--- src/rtl/rf_write_arbiter.sv ---
// rf_write_arbiter: round-robin sharing of the single register-file write port among NREQ sources.
// Optional register busy scoreboard is built when RF_WB_SCOREBOARD_EN is defined.
module rf_write_arbiter #(
    parameter int NREQ   = 3,
    parameter int DATA_W = 32,
    parameter int SEL_W  = 5,
    localparam int ID_W  = (NREQ > 1) ? $clog2(NREQ) : 1
) (
    input  logic                     clk,
    input  logic                     rst,
    input  logic [NREQ-1:0]          req_valid,
    output logic [NREQ-1:0]          req_ready,
    input  logic [NREQ*SEL_W-1:0]    req_sel,
    input  logic [NREQ*DATA_W-1:0]   req_dat,
    output logic                     rf_wen,
    output logic [SEL_W-1:0]         rf_wsel,
    output logic [DATA_W-1:0]        rf_wdat,
    output logic [ID_W-1:0]          grant_id
`ifdef RF_WB_SCOREBOARD_EN
    ,
    input  logic                     claim_val,
    input  logic [SEL_W-1:0]         claim_sel,
    output logic [31:0]              busy
`endif
);

    logic [SEL_W-1:0]  sel_arr [NREQ];
    logic [DATA_W-1:0] dat_arr [NREQ];

    for (genvar i = 0; i < NREQ; i++) begin : g_unpack
        assign sel_arr[i] = req_sel[i*SEL_W +: SEL_W];
        assign dat_arr[i] = req_dat[i*DATA_W +: DATA_W];
    end

    logic [ID_W-1:0]   rr_ptr;
    logic [ID_W-1:0]   win_id;
    logic [ID_W-1:0]   ptr_nxt;
    logic              xfer;
    logic [SEL_W-1:0]  win_sel;
    logic [DATA_W-1:0] win_dat;

    // Rotating search: the first valid index at or after rr_ptr wins; reset masks all grants.
    always_comb begin
        logic [ID_W:0]   sum;
        logic [ID_W-1:0] idx;
        req_ready = '0;
        xfer      = 1'b0;
        win_id    = '0;
        win_sel   = '0;
        win_dat   = '0;
        sum       = '0;
        idx       = '0;
        for (int k = 0; k < NREQ; k++) begin
            sum = {1'b0, rr_ptr} + (ID_W+1)'(k);
            if (sum >= (ID_W+1)'(NREQ)) begin
                sum = sum - (ID_W+1)'(NREQ);
            end
            idx = sum[ID_W-1:0];
            if (!rst && !xfer && req_valid[idx]) begin
                xfer           = 1'b1;
                win_id         = idx;
                win_sel        = sel_arr[idx];
                win_dat        = dat_arr[idx];
                req_ready[idx] = 1'b1;
            end
        end
    end

    assign ptr_nxt = (win_id == ID_W'(NREQ-1)) ? '0 : win_id + 1'b1;

    // x0 writes still take a grant and advance the pointer, they just never raise rf_wen.
    always_ff @(posedge clk) begin
        if (rst) begin
            rr_ptr   <= '0;
            rf_wen   <= 1'b0;
            rf_wsel  <= '0;
            rf_wdat  <= '0;
            grant_id <= '0;
        end else if (xfer) begin
            rr_ptr   <= ptr_nxt;
            rf_wen   <= (win_sel != '0);
            rf_wsel  <= win_sel;
            rf_wdat  <= win_dat;
            grant_id <= win_id;
        end else begin
            rf_wen   <= 1'b0;
        end
    end

`ifdef RF_WB_SCOREBOARD_EN
    logic [31:0] busy_nxt;

    // Retire first, then claim, so a same-cycle claim of the retiring register keeps it busy.
    always_comb begin
        busy_nxt = busy;
        if (rf_wen) begin
            busy_nxt[rf_wsel] = 1'b0;
        end
        if (claim_val && (claim_sel != '0)) begin
            busy_nxt[claim_sel] = 1'b1;
        end
        busy_nxt[0] = 1'b0;
    end

    always_ff @(posedge clk) begin
        if (rst) begin
            busy <= '0;
        end else begin
            busy <= busy_nxt;
        end
    end
`endif

endmodule

--- config.mk ---
export PLATFORM = asap7
export DESIGN_NAME = rf_write_arbiter
export DESIGN_NICKNAME = d
export VERILOG_FILES = /design/src/rtl/rf_write_arbiter.sv
export SDC_FILE = /design/constraint.sdc
export NUM_CORES = 1
export LEC_CHECK = 0
export ABC_AREA = 1
export BUFFER_PORTS_ARGS = -buffer_cell BUFx2_ASAP7_75t_R
export CAP_MARGIN = 25
export CORE_AREA = 1 1 15.6 11.5
export CORNER = BC
export DETAILED_ROUTE_END_ITERATION = 8
export DIE_AREA = 0 0 16.6 12.5
export GPL_TIMING_DRIVEN = 0
export PLACE_DENSITY = 0.78
export SKIP_CTS_REPAIR_TIMING = 1
export SLEW_MARGIN = 30
export SYNTH_ARGS = -nofsm -noshare
export SYNTH_HDL_FRONTEND = slang
export SYNTH_SLANG_ARGS = --single-unit
--- constraint.sdc ---
# times in ps, capacitances in fF
create_clock -name clk -period 820 [get_ports clk]
set_clock_uncertainty 5 [all_clocks]
set_input_delay 246 -clock clk [delete_from_list [all_inputs] [get_ports clk]]
set_output_delay 246 -clock clk [all_outputs]
set_load 1 [all_outputs]
==> flow_metrics.py, run 1 <==
metrics = {
    "run_status": {
        "status": "finished, final reports clean",
    },
    "synth": {
        "synth_area_um2": 65.6,
        "synth_cell_type_count": 24,
        "synth_top_cells_by_area": "OAI21x1 19%, DFFHQNx1 18%, NAND2x1 15%",
        "synth.net_count": 732,
        "ys_warn_count": 1,
        "ys_ff_latch": 41,
        "yosysTopAreaCellShare_pct": 19.2,
        "yosys.area.top_type": "OAI21x1",
        "syn_avg_cell_area_um2": 0.107,
        "synth_seq_area_share_pct": 18.2,
        "synth_cells": 616,
    },
    "worst_setup_path": {
        "crit_buf_inv": 6,
        "crit_chain": "BUFx2 > INVx1 > OAI21x1 > NAND2x2 > NOR2x2 > INVx2 > OA21x2 > INVx1 > BUFx2 > BUFx2",
        "path_delay_family": "buffers and inverters",
        "slowest_stage": "OAI21x1",
        "critPathLaunchType": "primary input",
        "crit_required_ps": 569,
        "slowest_delay_ps": 44,
        "worst_setup_path_end_kind": "primary output",
        "worstPathMaxFanout": 9,
        "cp_common_cell": "BUFx2",
        "crit_type": "in2out",
        "worstPathArrival_ps": 491,
    },
    "sta": {
        "max_slew_margin_pct": 74.7,
        "worst_pin_slew_ps": 80.8,
        "finalCritPeriodShare_pct": 90.4,
        "slew_violations": 0,
        "period_needed_ps": 742,
        "fmax_ghz": 1.35,
        "setup_viol": 0,
        "fin_ws_ps": 78.4,
        "rsz0062_at_grt": "no",
        "tns_ps": 0,
        "finalHoldViolCount": 0,
    },
    "global_routing": {
        "grt_pass1_wl_um": 2690,
        "grt_overflow": 0,
        "grt_max_degree": 13,
        "grt_usage_pct": 10.3,
        "grt_pass1_vias": 5472,
    },
    "die": {
        "num_rows": 38,
        "pin_count": 159,
        "core_area_um2": 149,
        "die_h_um": 12.5,
        "dieArea_um2": 208,
        "fp.dieW_um": 16.6,
        "start_util_pct": 44.0,
    },
    "routing": {
        "first_pass_iters": 4,
        "drt-vias-per-instance": 6.87,
        "m2_length_um": 706,
        "drt_iter0_markers": 121,
        "wl_per_cell_um": 2.03,
        "route.detailed.drc": 0,
        "dr_wl_m4_um": 246,
        "ant_nets": 0,
        "vias": 5888,
        "wl_um": 1740,
        "wl_m3_um": 700,
    },
    "flow_run": {
        "cap_violations": 0,
    },
    "cts": {
        "cts.sinks": 41,
        "cts-root-buf": "BUFx4",
        "worstSkewPairLatency_ps": 43,
        "clkSlewWorstSetupHoldPaths_ps": 20,
        "cts_tree": "done",
        "htreeDepth": 2,
        "cts_buffers": 5,
        "clock_path_buffers": 2,
    },
    "place": {
        "hpwl_um": 1420,
        "io_buffer_count": 157,
        "dp_worst_setup_slack_ps": 84.0,
        "gp_congestion": 0.590,
        "postPlaceCellArea_um2": 79.3,
    },
    "final_layout": {
        "synthToLayoutAreaGrowth_pct": 22.4,
        "layout.nets": 896,
        "final_util_pct": 53.9,
        "final_cell_mix": "193 x BUFx2, 111 x NAND2x1, 108 x OAI21x1",
        "antenna_cells": 0,
        "fill_cells": 867,
        "fin_area_um2": 80.3,
        "final_common_cell": "BUFx2",
        "drive_gt1_share_pct": 29.6,
    },
    "pwr": {
        "power_uw": 550,
        "power_density_nw_per_um2": 6840,
        "irDropWorstVdd_uv": 1700,
        "p_leak_nw": 48.4,
    },
    "hold_path": {
        "hp-class": "reg2reg",
    },
}
state kept, by name (all words and copies together) (netlist names):
name      count
grant_id      1
rf_wdat      32
rf_wen        1
rf_wsel       5
rr_ptr        2
path summary, 6_finish.rpt:
| kind | from | endpoint | slack, ps | cells after the start |
|---|---|---|---|---|
| min reg2reg | rf_wdat[19] | rf_wdat[19] | 40 | 2 |
| min | rf_wdat[19] | rf_wdat[19] | 40 | 2 |
| max | rst | req_ready[1] | 78 | 10 |
| max reg2reg | rr_ptr[0] | rf_wdat[9] | 510 | 11 |
layout make-up:
cell class	instances	area, µm²	share of cell area (%)
plain buffers	42	3.16	3.94
clock buffers	8	1.05	1.31
inverters	96	4.32	5.37
multi-input cells	437	46.2	57.5
flip-flops and latches	41	12.0	14.9
well taps	76	2.22	2.76
repair buffers	157	11.4	14.2
metal layers:
layer | track usage (%) | share of wire, % | up-vias
M3 | 17.3 | 40 | 425
M6 | 0 | 0 | 0
M2 | 25.5 | 41 | 3035
M4 | 4.36 | 14 | 86
M7 | 0 | 0 | -
M1 | - | - | 2342
M5 | 3.10 | 5.1 | 0
Yosys cell counts:
cell / instances
INVx2: 3
AND3x1: 10
AND2x2: 4
NOR2x2: 2
NAND2x2: 2
AOI22x1: 5
AOI21x1: 53
AO221x1: 24
AO22x1: 8
INVx1: 91
XOR2x2: 1
NOR3x1: 5
OAI22x1: 2
NAND2x1: 111
BUFx3: 7
NOR2x1: 75
AO21x1: 13
INVx4: 1
DFFHQNx1: 41
INVx3: 1
BUFx2: 35
OAI21x1: 108
NAND3x1: 4
OA21x2: 10
tightest hold or removal path: stages, from the launching register on:
cell and delay (ps):
DFFHQNx1 39, AO21x1 15, AOI21x1 5
logic make-up (layout without fill, tap and decap cells):
kind of cell / Yosys count / count (layout) / synth area share [%]
xor+xnor: 1 / 1 / 0.244
buf+inv: 138 / 303 / 11.4
simple gates: 213 / 213 / 29.7
compound gates: 223 / 223 / 40.4
flops: 41 / 41 / 18.2
stage by stage:
| stage | hold WS [ps] | cells |
|---|---|---|
| 2_1_floorplan | 39.1 | 616 |
| 3_3_place_gp | 40.1 | 849 |
| 3_5_place_dp | 40.2 | 849 |
| 4_1_cts | 40.6 | 857 |
| 5_1_grt | 42.4 | 857 |
| 6_report | 40.5 | 857 |
power by group:
part	switching [mW]	internal [mW]	leakage [nW]
combinational	0.225	0.141	40.9
clock	0.0265	0.0326	0.881
sequential	0.00751	0.117	6.64
total	0.259	0.291	48.4
Power figures use the tool's default switching activity.
==> run 2, diff against run 1 <==
--- a/config.mk
+++ b/config.mk
@@ -8,12 +8,14 @@
 export ABC_AREA = 1
 export BUFFER_PORTS_ARGS = -buffer_cell BUFx2_ASAP7_75t_R
 export CAP_MARGIN = 25
-export CORE_AREA = 1 1 15.6 11.5
+export CELL_PAD_IN_SITES_DETAIL_PLACEMENT = 0
+export CELL_PAD_IN_SITES_GLOBAL_PLACEMENT = 1
+export CORE_AREA = 1 1 15.9 11.7
 export CORNER = BC
 export DETAILED_ROUTE_END_ITERATION = 8
-export DIE_AREA = 0 0 16.6 12.5
+export DIE_AREA = 0 0 16.9 12.7
 export GPL_TIMING_DRIVEN = 0
-export PLACE_DENSITY = 0.78
+export PLACE_DENSITY = 0.95
 export SKIP_CTS_REPAIR_TIMING = 1
 export SLEW_MARGIN = 30
 export SYNTH_ARGS = -nofsm -noshare
==> flow_metrics.py, run 2 (synthesis results as in run 1) <==
metrics = {
    "final_layout": {
        "largest_register": "rf_wdat",
        "final_cell_mix": "192 x BUFx2, 111 x NAND2x1, 108 x OAI21x1",
        "synthToLayoutAreaGrowth_pct": 22.6,
        "antenna_cells": 0,
        "fin_area_um2": 80.5,
        "drive_gt1_share_pct": 29.6,
        "fill_cells": 894,
        "layout.nets": 896,
        "largest_reg_flops": 32,
        "final_common_cell": "BUFx2",
        "top_regs": "rf_wdat (32), rf_wsel (5), rr_ptr (2)",
    },
    "worst_setup_path": {
        "worst_setup_path_end_kind": "primary output",
        "cp_common_cell": "BUFx2",
        "critPathLaunchType": "primary input",
        "crit_type": "in2out",
        "worst_r2r_path_depth": 11,
        "crit_chain": "BUFx2 > INVx1 > OAI21x1 > NAND2x2 > NOR2x2 > INVx2 > OA21x2 > INVx1 > BUFx2 > BUFx2",
        "worstPathMaxFanout": 9,
        "crit_required_ps": 569,
        "slowest_stage": "OAI21x1",
        "rrSetupSlack_ps": 512,
        "slowest_delay_ps": 42,
        "r2r-end": "rf_wdat[6]",
        "worstPathArrival_ps": 487,
        "reg2reg_from": "rr_ptr[0]",
        "critPathLaunch": "rst",
    },
    "die": {
        "die_h_um": 12.7,
        "start_util_pct": 42.0,
        "dieArea_um2": 215,
        "num_rows": 39,
        "pin_count": 159,
        "fp.dieW_um": 16.9,
        "core_area_um2": 156,
    },
    "pwr": {
        "power_density_nw_per_um2": 6880,
        "irDropWorstVdd_uv": 1750,
        "p_leak_nw": 48.5,
    },
    "cts": {
        "cts_buffers": 5,
        "clock_path_buffers": 2,
        "worstSkewPairLatency_ps": 44,
        "clkSlewWorstSetupHoldPaths_ps": 19,
        "htreeDepth": 2,
        "cts-root-buf": "BUFx4",
        "cts_tree": "done",
        "cts.sinks": 41,
    },
    "global_routing": {
        "grt_max_degree": 14,
        "grt_overflow": 0,
        "grt_pass1_vias": 5545,
        "grt_pass1_wl_um": 2730,
        "grt_usage_pct": 9.91,
    },
    "hold_path": {
        "min-delay-start": "rf_wdat[29]",
        "hp-class": "reg2reg",
        "hold_path_end": "rf_wdat[29]",
        "min_path_cells": 2,
    },
    "sta": {
        "rsz0062_at_grt": "no",
        "max_slew_margin_pct": 74.2,
        "setup_viol": 0,
        "period_needed_ps": 738,
        "worst_pin_slew_ps": 82.5,
        "fmax_ghz": 1.35,
        "slew_violations": 0,
        "tns_ps": 0,
        "finalCritPeriodShare_pct": 90.0,
        "finalHoldViolCount": 0,
    },
    "routing": {
        "first_pass_iters": 4,
        "wl_per_cell_um": 2.05,
        "dr_wl_m4_um": 269,
        "wl_m3_um": 690,
        "m2_length_um": 716,
        "wl_um": 1760,
        "drt-vias-per-instance": 6.82,
        "vias": 5859,
        "drt_iter0_markers": 99,
        "route.detailed.drc": 0,
        "ant_nets": 0,
    },
    "place": {
        "postPlaceCellArea_um2": 79.3,
        "hpwl_um": 1440,
        "io_buffer_count": 157,
        "gp_congestion": 0.591,
    },
    "flow_run": {
        "cap_violations": 0,
    },
    "run_status": {
        "status": "finished, final reports clean",
    },
}
==> run 2: cell count changes in the layout (fill, tap and decap cells not counted) <==
cell    before  now
INVx3        1    2
BUFx24       0    1
BUFx2      193  192
BUFx12       2    0
BUFx4f       0    1
==> run 2: power breakdown <==
group | total (mW) | switching [mW] | internal (mW)
logic | 0.367 | 0.226 | 0.141
clock network | 0.0621 | 0.0277 | 0.0344
registers | 0.125 | 0.00755 | 0.117
total | 0.554 | 0.261 | 0.293
==> run 2: worst max path at each step <==
stage,slack [ps],to,cells after the start
floorplan,130,req_ready[1],9
global placement,82,req_ready[1],10
detailed placement,83,req_ready[1],10
CTS,82,req_ready[1],10
global route,67,req_ready[1],10
finish,82,req_ready[1],10
==> run 2: layer usage <==
layer	track usage, %	share of wire [%]	up-vias
M3	16.5	39	454
M7	0	0	-
M5	2.91	4.9	0
M2	25.1	41	2970
M6	0	0	0
M1	-	-	2342
M4	4.51	15	93
==> run 2: worst max-delay path: cells and delay by family <==
kind	cells	cell delay [ps]
AND/OR/NAND/NOR	2	63
buffers and inverters	6	107
AO/OA/AOI/OAI	2	64
==> run 2: cell type report <==
cell class / count / area, µm² / area share [%]
repair buffers: 157 / 11.4 / 14.2
plain buffers: 42 / 3.16 / 3.93
clock inverters: 1 / 0.0729 / 0.0906
well taps: 78 / 2.27 / 2.83
multi-input cells: 437 / 46.2 / 57.4
clock buffers: 7 / 1.06 / 1.32
inverters: 96 / 4.32 / 5.36
flip-flops and latches: 41 / 12.0 / 14.9
==> run 2: metrics by stage <==
step                power (mW)  hold slack [ps]  util, %  setup WS [ps]  std cells
floorplan                0.417             39.1        -            130        616
global placement         0.493             40.2     50.7           81.7        851
detailed placement       0.494             40.1     50.7           82.9        851
CTS                      0.554             40.5     51.5           82.4        859
global route             0.576             42.6     51.5           67.4        859
finish                   0.554             40.3     51.5           81.8        859
==> run 3, diff against run 2 <==
--- a/config.mk
+++ b/config.mk
@@ -10,12 +10,12 @@
 export CAP_MARGIN = 25
 export CELL_PAD_IN_SITES_DETAIL_PLACEMENT = 0
 export CELL_PAD_IN_SITES_GLOBAL_PLACEMENT = 1
-export CORE_AREA = 1 1 15.9 11.7
+export CORE_AREA = 1 1 16.5 12.1
 export CORNER = BC
 export DETAILED_ROUTE_END_ITERATION = 8
-export DIE_AREA = 0 0 16.9 12.7
+export DIE_AREA = 0 0 17.5 13.1
 export GPL_TIMING_DRIVEN = 0
-export PLACE_DENSITY = 0.95
+export PLACE_DENSITY = 0.9
 export SKIP_CTS_REPAIR_TIMING = 1
 export SLEW_MARGIN = 30
 export SYNTH_ARGS = -nofsm -noshare
==> constraint.sdc (replaced) <==
# times in ps, capacitances in fF
create_clock -name clk -period 820 [get_ports clk]
set_clock_uncertainty 5 [all_clocks]
set_input_delay 164 -clock clk [delete_from_list [all_inputs] [get_ports clk]]
set_output_delay 164 -clock clk [all_outputs]
set_load 1 [all_outputs]
==> flow_metrics.py, run 3 (synthesis results as in run 1) <==
metrics = {
    "place": {
        "postPlaceCellArea_um2": 79.4,
        "io_buffer_count": 157,
        "gp_congestion": 0.564,
        "hpwl_um": 1470,
        "dp_worst_setup_slack_ps": 244,
    },
    "final_layout": {
        "layout.nets": 896,
        "fin_area_um2": 80.5,
        "top_regs": "rf_wdat (32), rf_wsel (5), rr_ptr (2)",
        "antenna_cells": 0,
        "register_area_um2": 12.0,
        "synthToLayoutAreaGrowth_pct": 22.6,
        "final_cell_mix": "193 x BUFx2, 111 x NAND2x1, 108 x OAI21x1",
        "largest_reg_flops": 32,
        "largest_register": "rf_wdat",
        "drive_gt1_share_pct": 29.6,
        "final_common_cell": "BUFx2",
        "multi_input_area_um2": 46.2,
        "fill_cells": 978,
    },
    "routing": {
        "dr_wl_m4_um": 263,
        "drt_iter0_markers": 67,
        "wl_um": 1790,
        "wl_per_cell_um": 2.08,
        "first_pass_iters": 3,
        "ant_nets": 0,
        "drt-vias-per-instance": 6.73,
        "route.detailed.drc": 0,
        "vias": 5794,
        "wl_m3_um": 690,
        "m2_length_um": 759,
    },
    "die": {
        "core_area_um2": 167,
        "num_rows": 40,
        "pin_count": 159,
        "die_h_um": 13.1,
        "start_util_pct": 39.3,
        "fp.dieW_um": 17.5,
        "dieArea_um2": 229,
    },
    "global_routing": {
        "grt_overflow": 0,
        "grt_pass1_vias": 5430,
        "grt_usage_pct": 9.58,
        "grt_pass1_wl_um": 2750,
        "grt_max_degree": 13,
    },
    "cts": {
        "cts_buffers": 5,
        "worstSkewPairLatency_ps": 43,
        "clkSlewWorstSetupHoldPaths_ps": 19,
        "cts_tree": "done",
        "cts.sinks": 41,
        "clock_path_buffers": 2,
        "cts-root-buf": "BUFx4",
        "htreeDepth": 2,
    },
    "flow_run": {
        "cap_violations": 0,
    },
    "worst_setup_path": {
        "cp_common_cell": "BUFx2",
        "crit_type": "in2out",
        "r2r-end": "rf_wdat[28]",
        "worstPathArrival_ps": 414,
        "worst_setup_path_end_kind": "primary output",
        "reg2reg_from": "rr_ptr[0]",
        "critPathLaunchType": "primary input",
        "slowest_stage": "OAI21x1",
        "crit_buf_inv": 6,
        "crit_required_ps": 651,
        "slowest_delay_ps": 43,
        "crit_chain": "BUFx2 > INVx1 > OAI21x1 > NAND2x2 > NOR2x2 > INVx2 > OA21x2 > INVx1 > BUFx2 > BUFx2",
        "path_delay_family": "buffers and inverters",
        "worst_r2r_path_depth": 11,
        "worstPathMaxFanout": 9,
        "rrSetupSlack_ps": 511,
    },
    "sta": {
        "rsz0062_at_grt": "no",
        "setup_viol": 0,
        "period_needed_ps": 583,
        "slew_violations": 0,
        "fin_ws_ps": 237,
        "max_slew_margin_pct": 74.3,
        "tns_ps": 0,
        "finalHoldViolCount": 0,
        "worst_pin_slew_ps": 82.4,
        "finalCritPeriodShare_pct": 71.2,
        "fmax_ghz": 1.71,
    },
    "pwr": {
        "irDropWorstVdd_uv": 2210,
        "power_density_nw_per_um2": 6840,
        "p_leak_nw": 48.4,
    },
    "run_status": {
        "status": "finished, final reports clean",
    },
    "hold_path": {
        "hold_path_end": "rf_wdat[7]",
        "min_path_cells": 2,
        "min-delay-start": "rf_wdat[7]",
        "hp-class": "reg2reg",
    },
}
[run 3: tightest hold or removal path, stage by stage, from the launching register on]
cell	delay [ps]
DFFHQNx1	39
AO21x1	15
AOI21x1	5
[run 3: cell type report]
cell class | instances | area share (%)
repair buffers | 157 | 14.2
multi-input cells | 437 | 57.4
flip-flops and latches | 41 | 14.9
plain buffers | 42 | 3.93
well taps | 80 | 2.90
clock buffers | 8 | 1.30
inverters | 96 | 5.36
[run 3: layer usage]
metal	up-vias	share of wire, %	track usage (%)
M4	72	15	4.70
M1	2342	-	-
M3	408	39	15.4
M5	0	4.2	2.44
M7	-	0	0
M2	2972	42	24.7
M6	0	0	0
[run 3: worst max path at each step]
stage	start	end	slack, ps	cells after the start
2_1_floorplan	rst	req_ready[1]	294	9
3_3_place_gp	rst	req_ready[1]	244	10
3_5_place_dp	rst	req_ready[1]	244	10
4_1_cts	rst	req_ready[1]	244	10
5_1_grt	rst	req_ready[1]	227	10
6_report	rst	req_ready[1]	237	10
[run 3: where the power goes]
| group | total [mW] | switching [mW] | internal, mW | leakage (nW) |
|---|---|---|---|---|
| clock network | 0.0587 | 0.0261 | 0.0326 | 0.881 |
| registers | 0.125 | 0.00749 | 0.117 | 6.64 |
| logic | 0.367 | 0.226 | 0.141 | 40.9 |
| total | 0.550 | 0.259 | 0.291 | 48.4 |
[run 3: metrics by stage]
stage / util, % / instances / total power, mW / hold slack, ps
after floorplan: - / 616 / 0.417 / 39.1
after global placement: 47.6 / 853 / 0.494 / 40.3
after detailed placement: 47.6 / 853 / 0.495 / 40.5
after CTS: 48.2 / 861 / 0.552 / 41.0
after global routing: 48.2 / 861 / 0.573 / 42.8
final: 48.2 / 861 / 0.550 / 40.7
